### src/rtl/branch_resolver.sv
// Branch resolver: FIFO of predicted branches, resolved in execute; a mispredict redirects fetch,
// restores the PSW and holds a flush. Optional stats counters with BRANCH_RESOLVER_STATS_EN.
module branch_resolver #(
    parameter int DEPTH        = 2,
    parameter int FLUSH_CYCLES = 2,
    parameter int PC_W         = 16
) (
    input  logic                     clk,
    input  logic                     rst_n,
`ifdef BRANCH_RESOLVER_STATS_EN
    output logic [15:0]              branch_cnt,
    output logic [15:0]              mispredict_cnt,
`endif
    input  logic                     push_valid,
    output logic                     push_ready,
    input  logic                     push_pred_taken,
    input  logic [3:0]               push_cond,
    input  logic [PC_W-1:0]          push_target,
    input  logic [PC_W-1:0]          push_fall,
    input  logic [PC_W-1:0]          push_psw,
    input  logic                     ex_valid,
    input  logic [PC_W-1:0]          ex_psw,
    output logic                     redirect_valid,
    output logic [PC_W-1:0]          redirect_pc,
    output logic                     psw_restore_valid,
    output logic [PC_W-1:0]          psw_restore,
    output logic                     flush,
    output logic [$clog2(DEPTH):0]   occupancy,
    output logic                     proto_err,
    output logic [1:0]               o_dbg_state
);
    // Handshake: a record transfers on a rising clk edge where push_valid & push_ready are both 1;
    // push_ready depends only on registered state/occupancy, never on push_valid or ex_valid.
    localparam int PTR_W = $clog2(DEPTH);
    localparam int CNT_W = PTR_W + 1;
    localparam int FC_W  = $clog2(FLUSH_CYCLES + 1);

    typedef enum logic [1:0] {S_RST = 2'd0, S_IDLE = 2'd1, S_FLUSH = 2'd2} state_t;

    state_t            r_state, w_state_nxt;
    logic [FC_W-1:0]   r_flush_cnt, w_flush_cnt_nxt;
    logic [PC_W-1:0]   r_tgt  [DEPTH];
    logic [PC_W-1:0]   r_fall [DEPTH];
    logic [PC_W-1:0]   r_psw  [DEPTH];
    logic [3:0]        r_cond [DEPTH];
    logic              r_pred [DEPTH];
    logic [PTR_W-1:0]  r_wr_ptr, r_rd_ptr;
    logic [CNT_W-1:0]  r_occ;
    logic              w_ready, w_empty, w_actual;
    logic              w_push, w_pop, w_mispredict, w_proto_set;
    logic [3:0]        w_h_cond;

    assign w_empty     = (r_occ == '0);
    assign w_ready     = (r_occ < CNT_W'(DEPTH)) && (r_state == S_IDLE);
    assign push_ready  = w_ready;
    assign occupancy   = r_occ;
    assign o_dbg_state = r_state;
    assign w_h_cond    = r_cond[r_rd_ptr];

    // XM23 condition evaluation on live flags: C=0, Z=1, N=2, V=4.
    always_comb begin
        w_actual = 1'b1;
        if (!w_h_cond[3]) begin
            unique case (w_h_cond[2:0])
                3'd0: w_actual = ex_psw[1];
                3'd1: w_actual = !ex_psw[1];
                3'd2: w_actual = ex_psw[0];
                3'd3: w_actual = !ex_psw[0];
                3'd4: w_actual = ex_psw[2];
                3'd5: w_actual = !(ex_psw[2] ^ ex_psw[4]);
                3'd6: w_actual = ex_psw[2] ^ ex_psw[4];
                default: w_actual = 1'b1;
            endcase
        end
    end

    always_comb begin
        w_state_nxt     = r_state;
        w_flush_cnt_nxt = r_flush_cnt;
        w_push          = 1'b0;
        w_pop           = 1'b0;
        w_mispredict    = 1'b0;
        w_proto_set     = 1'b0;
        unique case (r_state)
            S_RST: begin
                w_state_nxt = S_IDLE;
                w_proto_set = ex_valid;
            end
            S_IDLE: begin
                w_push = push_valid && w_ready;
                if (ex_valid) begin
                    if (w_empty) begin
                        w_proto_set = 1'b1;
                    end else begin
                        w_pop = 1'b1;
                        if (w_actual != r_pred[r_rd_ptr]) begin
                            // Wrong path: a same-cycle push belongs to it and is dropped.
                            w_mispredict    = 1'b1;
                            w_push          = 1'b0;
                            w_state_nxt     = S_FLUSH;
                            w_flush_cnt_nxt = FC_W'(FLUSH_CYCLES - 1);
                        end
                    end
                end
            end
            S_FLUSH: begin
                if (r_flush_cnt == '0) w_state_nxt = S_IDLE;
                else                   w_flush_cnt_nxt = r_flush_cnt - FC_W'(1);
            end
            default: w_state_nxt = S_IDLE;
        endcase
    end

    always_ff @(posedge clk) begin
        if (!rst_n) begin
            r_state     <= S_RST;
            r_flush_cnt <= '0;
        end else begin
            r_state     <= w_state_nxt;
            r_flush_cnt <= w_flush_cnt_nxt;
        end
    end

    always_ff @(posedge clk) begin
        if (!rst_n) begin
            r_wr_ptr          <= '0;
            r_rd_ptr          <= '0;
            r_occ             <= '0;
            redirect_valid    <= 1'b0;
            redirect_pc       <= '0;
            psw_restore_valid <= 1'b0;
            psw_restore       <= '0;
            flush             <= 1'b0;
            proto_err         <= 1'b0;
        end else begin
            redirect_valid    <= w_mispredict;
            psw_restore_valid <= w_mispredict;
            flush             <= (w_state_nxt == S_FLUSH);
            proto_err         <= proto_err | w_proto_set;
            if (w_mispredict) begin
                redirect_pc <= w_actual ? r_tgt[r_rd_ptr] : r_fall[r_rd_ptr];
                psw_restore <= r_psw[r_rd_ptr];
                r_wr_ptr    <= '0;
                r_rd_ptr    <= '0;
                r_occ       <= '0;
            end else begin
                if (w_push) r_wr_ptr <= r_wr_ptr + PTR_W'(1);
                if (w_pop)  r_rd_ptr <= r_rd_ptr + PTR_W'(1);
                r_occ <= r_occ + CNT_W'(w_push) - CNT_W'(w_pop);
            end
        end
    end

    always_ff @(posedge clk) begin
        if (w_push) begin
            r_tgt[r_wr_ptr]  <= push_target;
            r_fall[r_wr_ptr] <= push_fall;
            r_psw[r_wr_ptr]  <= push_psw;
            r_cond[r_wr_ptr] <= push_cond;
            r_pred[r_wr_ptr] <= push_pred_taken;
        end
    end

`ifdef BRANCH_RESOLVER_STATS_EN
    always_ff @(posedge clk) begin
        if (!rst_n) begin
            branch_cnt     <= '0;
            mispredict_cnt <= '0;
        end else begin
            if (w_pop && branch_cnt != 16'hFFFF)           branch_cnt     <= branch_cnt + 16'd1;
            if (w_mispredict && mispredict_cnt != 16'hFFFF) mispredict_cnt <= mispredict_cnt + 16'd1;
        end
    end
`endif

endmodule

### config.mk
export PLATFORM = ihp-sg13g2
export DESIGN_NAME = branch_resolver
export DESIGN_NICKNAME = d
export VERILOG_FILES = /design/src/rtl/branch_resolver.sv
export SDC_FILE = /design/constraint.sdc
export NUM_CORES = 1
export LEC_CHECK = 0
export BUFFER_PORTS_ARGS = -buffer_cell sg13g2_buf_2
export CORE_MARGIN = 24
export CORE_UTILIZATION = 40
export CTS_CLUSTER_SIZE = 8
export DETAILED_ROUTE_END_ITERATION = 8
export PLACE_DENSITY = 0.63
export REMOVE_ABC_BUFFERS = 1
export SYNTH_ARGS = -nofsm -noshare
export SYNTH_HDL_FRONTEND = slang
export SYNTH_SLANG_ARGS = --single-unit
export TNS_END_PERCENT = 20
### constraint.sdc
create_clock -name clk -period 2.4 [get_ports clk]
set_clock_uncertainty 0.2 [all_clocks]
set_input_delay 0.12 -clock clk [delete_from_list [all_inputs] [get_ports clk]]
set_output_delay 0.12 -clock clk [all_outputs]
set_load 0.005 [all_outputs]
# Word-level counts from Yosys, hierarchy flattened
# Memory sizes are Yosys's and may differ from the RTL's. A register that Yosys moved wholly into a read port is not among the register bits.
# Index checks and enable logic that the tools add are counted.
[classes] n_addsub=5 n_mul=0 div=0 order_cmp=1 n_eq_ne=14 n_shift=0 muxes=37 bitwise=3 n_reduce_logical=13
[op_table] operator="$mux 1" count=24
[op_table] operator="$mux 16" count=1
[op_table] operator="$mux 2" count=8
[op_table] operator="$eq 3x3->1 const B" count=3
[op_table] operator="$pmux 2 s2" count=2
[op_table] operator="$pmux 1 s7" count=1
[op_table] operator="$eq 3x2->1 const B" count=2
[op_table] operator="$logic_not 2->1" count=3
[op_table] operator="$ne 2x2->1 const B" count=3
[op_table] operator="$reduce_and 5->1" count=1
[op_table] operator="$eq 2x2->1 const B" count=2
[op_table] operator="$logic_not 1->1" count=4
[op_table] operator="$eq 3x1->1 const B" count=1
[op_table] operator="$logic_not 3->1" count=1
[op_table] operator="$add 1x1->1 const B" count=2
[op_table] operator="$add 2x1->2" count=1
[op_table] operator="$eq 2x1->1 const B" count=1
[op_table] operator="$logic_and 1x1->1" count=2
[op_table] operator="$lt 2x2->1 const B" count=1
[op_table] operator="$ne 2x1->1 const B" count=1
[op_table] operator="$pmux 1 s2" count=1
[op_table] operator="$reduce_bool 2->1" count=1
[op_table] operator="$reduce_or 2->1" count=1
[op_table] operator="$sub 2x1->2" count=1
[op_table] operator="other kinds (5)" count=5
[word_totals] ff_bits=27 latchBits=0 mem_bits_rw=106 mem_bits_ro=0 in_bits=73 output_inout_bits=41 elab_cells=87 memories=5
[mem_list] memory="r_fall" words=2 word_bits=16 rd=1 rd_clocked_by_memory_dff=1 write_ports=1 line="43" rtl="logic [PC_W-1:0] r_fall [DEPTH];"
[mem_list] memory="r_psw" words=2 word_bits=16 rd=1 rd_clocked_by_memory_dff=1 write_ports=1 line="44" rtl="logic [PC_W-1:0] r_psw [DEPTH];"
[mem_list] memory="r_tgt" words=2 word_bits=16 rd=1 rd_clocked_by_memory_dff=1 write_ports=1 line="42" rtl="logic [PC_W-1:0] r_tgt [DEPTH];"
[mem_list] memory="r_cond" words=2 word_bits=4 rd=1 rd_clocked_by_memory_dff=1 write_ports=1 line="45" rtl="logic [3:0] r_cond [DEPTH];"
[mem_list] memory="r_pred" words=2 word_bits=1 rd=1 rd_clocked_by_memory_dff=1 write_ports=1 line="46" rtl="logic r_pred [DEPTH];"

# Depth between registers and ports, before layout
[logic_depth] depth_word=11 ltp_mapped=13

# Worst setup path after synthesis
# Ideal clock, no wire load.
[synth_timing] path_type="reg-to-reg" start="register with a tool-made name" end="memory r_cond[0][0]" setup_ns=0.126 arrival_time_ns=1.433 path_slack_ns=0.641 stages_incl_launch_ff=13 n_path_buf=5 period_less_slack_ns=1.759 cell_sequence="dfrbpq_1 -> buf_16 -> mux2_1 -> a21oi_2 -> o21ai_1 -> nor4_2 -> buf_8 -> mux2_1 -> buf_8 -> buf_8 -> buf_8 -> o21ai_1 -> o21ai_1"
[synth_rtl] item="end, declared" line="45"

==> flow_summary.yaml <==
power_and_ir_drop:
  p_switching_mw: 2.03
  power_frac_seq_pct: 51.5
  swShare_pct: 21.9
  cellInternalPower_mw: 7.21
  p_per_area_nw_per_um2: 512
  p_comb_share_pct: 17.6
  fin_total_pwr_mw: 9.23
  ir_worst_vdd_v: 0.00733
  power_frac_clock_pct: 31.0
  p_leak_nw: 1090
routing:
  wl_mm: 29.4
  postRouteAntennaNets: 0
  metal3_length_mm: 13.0
  drtIter0Drc: 311
  wl_metal4_um: 330
  vias_per_cell: 5.51
  avgRoutedWirePerCell_um: 24.7
  dr.pass1.iters: 4
  wl_metal2_mm: 16.0
  vias: 6556
  drc: 0
floorplan:
  start_util_pct: 40.9
  chipHeight_um: 233
  pin_count: 114
  core_area_um2: 33500
  die_area_um2: 54400
  rows: 48
  die_w_um: 233
  tap_cells: 0
clock_network:
  cts.sinks: 149
  cts_tree: "done"
  numCtsBuffers: 49
  cts_max_level: 5
  clk_latency_ns: 0.37
  clk_pin_slew_ns: 0.03
  clockBufferDepth: 3
  cts_root_buf: "buf_8"
timing:
  fin_setup_tns_ns: 0
  finalCritPeriodShare_pct: 91.5
  setup_viol: 0
  timing.final.crit_period_ns: 2.20
  drv_slew: 0
  fanout_violations: 1
  slew_headroom_pct: 84.9
  hold_violations: 0
  rsz0062_at_grt: "false"
  fmax_mhz: 455
  tightestPinTransition_ns: 0.378
yosys:
  netlist_instances: 787
  yosysTopAreaCell: "dfrbpq_1"
  synth_cell_types: 31
  syn_avg_cell_area_um2: 17.4
  ys_top_cells_by_area: "dfrbpq_1, o21ai_1, mux2_1"
  yosysSeqAreaShare_pct: 53.2
  netlist_area_um2: 13700
  synth_seq_cells: 149
  synth_top_area_share_pct: 53.2
  ys_warn_count: 1
finish:
  nNetsFinal: 1253
  drive_above_1_share_pct: 14.3
  fill_cells: 1873
  ff_latch_area_um2: 7300
  layoutNonFillerInstCount: 1189
  n_antenna_cell: 0
  area_growth_pct: 31.4
  final_area_um2: 18000
  multi_input_area_um2: 5330
place:
  port_buffers: 101
  dpl.hpwl_mm: 21.7
  place.gp.congestion: 0.503
  placed_area_um2: 15500
  placedCellCount: 1071
outcome:
  status: "complete, but fails checks"
  violations: "max-fanout violations"
critical_path:
  path_cells: "buf_1, nor2b_1, nand4_1, nand3_1, nor4_2, buf_2, mux2_2, buf_8, buf_1, buf_2, nand3_1, o21ai_1"
  cpPeakStageDelay_ns: 0.24
  cp_max_fo: 8
  critPathKind: "flip-flop to flip-flop"
  crit_path_start_kind: "flip-flop"
  crit_buf_inv: 5
  slowest_stage: "dfrbpq_2"
  critical_path_required_ns: 2.43
  path_delay_family: "buffers and inverters"
  crit_arrival_ns: 2.23
  rrSetupSlack_ns: 0.20
  worstSetupEndpointType: "flip-flop"
grt:
  grt-busiest-layer: "Metal2"
  gr-usage-metal4_pct: 0
  overflow: 0
  grt_pass1_vias: 6930
  grtUsagemetal2_pct: 18.2
  grt_usage_pct: 7.25
  grt_max_degree: 17
  metal3_usage_pct: 11.5
  antenna_found_initial: 0
  grt_pass1_wl_mm: 45.8
min_path:
  hp-class: "flip-flop to flip-flop"
flow_run:
  maxCapViolCount: 0
## metal layers
layer / share of wire (%) / vias to the layer above
Metal1: - / 3537
Metal2: 55 / 2932
Metal3: 44 / 87
Metal4: 1.1 / 0
Metal5: 0 / -
## worst min-delay path: stages (launching register included)
cell and delay (ns):
dfrbpq_1 0.17, o21ai_1 0.04, o21ai_1 0.04
## layout make-up
type | instances | share of cell area, %
flip-flops and latches | 149 | 40.5
multi-input cells | 554 | 29.6
repair buffers | 273 | 15.2
clock buffers | 49 | 8.34
tie cells | 149 | 6.00
clock inverters | 11 | 0.332
inverters | 4 | 0.121
## cell families (layout without fill, tap and decap cells)
group / after synthesis / count (layout) / synth area share, %
AOI/OAI and AO/OA: 280 / 280 / 18.9
xor gates and xnor gates: 4 / 4 / 0.423
buffers and inverters: 83 / 337 / 7.88
DFF: 149 / 149 / 53.2
muxes: 37 / 37 / 4.91
other: 1 / 149 / 0.0529
and+or+nand+nor: 233 / 233 / 14.7
## final timing paths
check                     from  cells past startpoint           end
setup / recovery     flip-flop                     12   r_tgt[1][4]
hold / removal    r_cond[1][3]                      2  r_cond[1][3]
setup reg to reg     flip-flop                     12   r_tgt[1][4]
hold reg to reg   r_cond[1][3]                      2  r_cond[1][3]
## Yosys cell counts
master,number
a21o_1,2
a21oi_1,23
a21oi_2,1
a221oi_1,1
a22oi_1,17
and2_1,3
and4_1,1
buf_1,44
buf_16,8
buf_2,16
buf_4,3
buf_8,8
dfrbpq_1,149
inv_1,4
mux2_1,36
mux2_2,1
nand2_1,22
nand2_2,1
nand2b_1,38
nand2b_2,1
nand3_1,56
nand3b_1,3
nand4_1,4
nor2_1,60
nor2b_1,25
nor3_1,17
nor4_2,1
o21ai_1,236
or3_1,1
tiehi,1
xnor2_1,4
## what timing repair did
action | 4_1_cts | 5_1_grt
pin swaps | 1 | 0
setup endpoints to repair | 29 | 21
hold buffers | 56 | 0
setup buffers | 2 | 0
gates resized for setup | 0 | 2
hold endpoints to repair | 120 | 0
## through the flow
step	hold slack [ns]	util [%]	setup WS, ns
2_1_floorplan	0.0191	-	-1.48
3_3_place_gp	0.0789	46.3	0.173
3_5_place_dp	0.0833	46.3	-0.0625
4_1_cts	0.0795	53.8	0.103
5_1_grt	0.0983	53.8	0.0308
6_report	0.0867	53.8	0.204
## registers in the layout (all words and copies together) (netlist names), named ones only
signal,flops
r_cond,8
r_fall,32
psw_restore_valid,1
r_psw,32
r_tgt,32
r_flush_cnt,2
redirect_pc,16
r_wr_ptr,1
r_pred,2
occupancy,2
o_dbg_state,2
proto_err,1
r_rd_ptr,1
psw_restore,16
## power by group through the flow
stage	sequential, mW	combinational [mW]	clock (mW)
after detailed placement	4.78	1.53	0
after floorplan	4.72	1.05	0
after global routing	4.81	1.82	3.02
after CTS	4.75	1.62	2.90
after global placement	4.76	1.51	0
final	4.75	1.62	2.86
## cells in the final DEF, fill, tap and decap left out, drive strengths merged, types with 15 or more instances in the layout
master       count
buf            266
o21ai          236
tiehi          149
dfrbpq         149
nor2            60
nand3           56
dlygate4sd3     56
nand2b          39
mux2            37
nor2b           25
a21oi           24
nand2           23
a22oi           17
nor3            17
inv             15
Power figures use the tool's default switching activity.
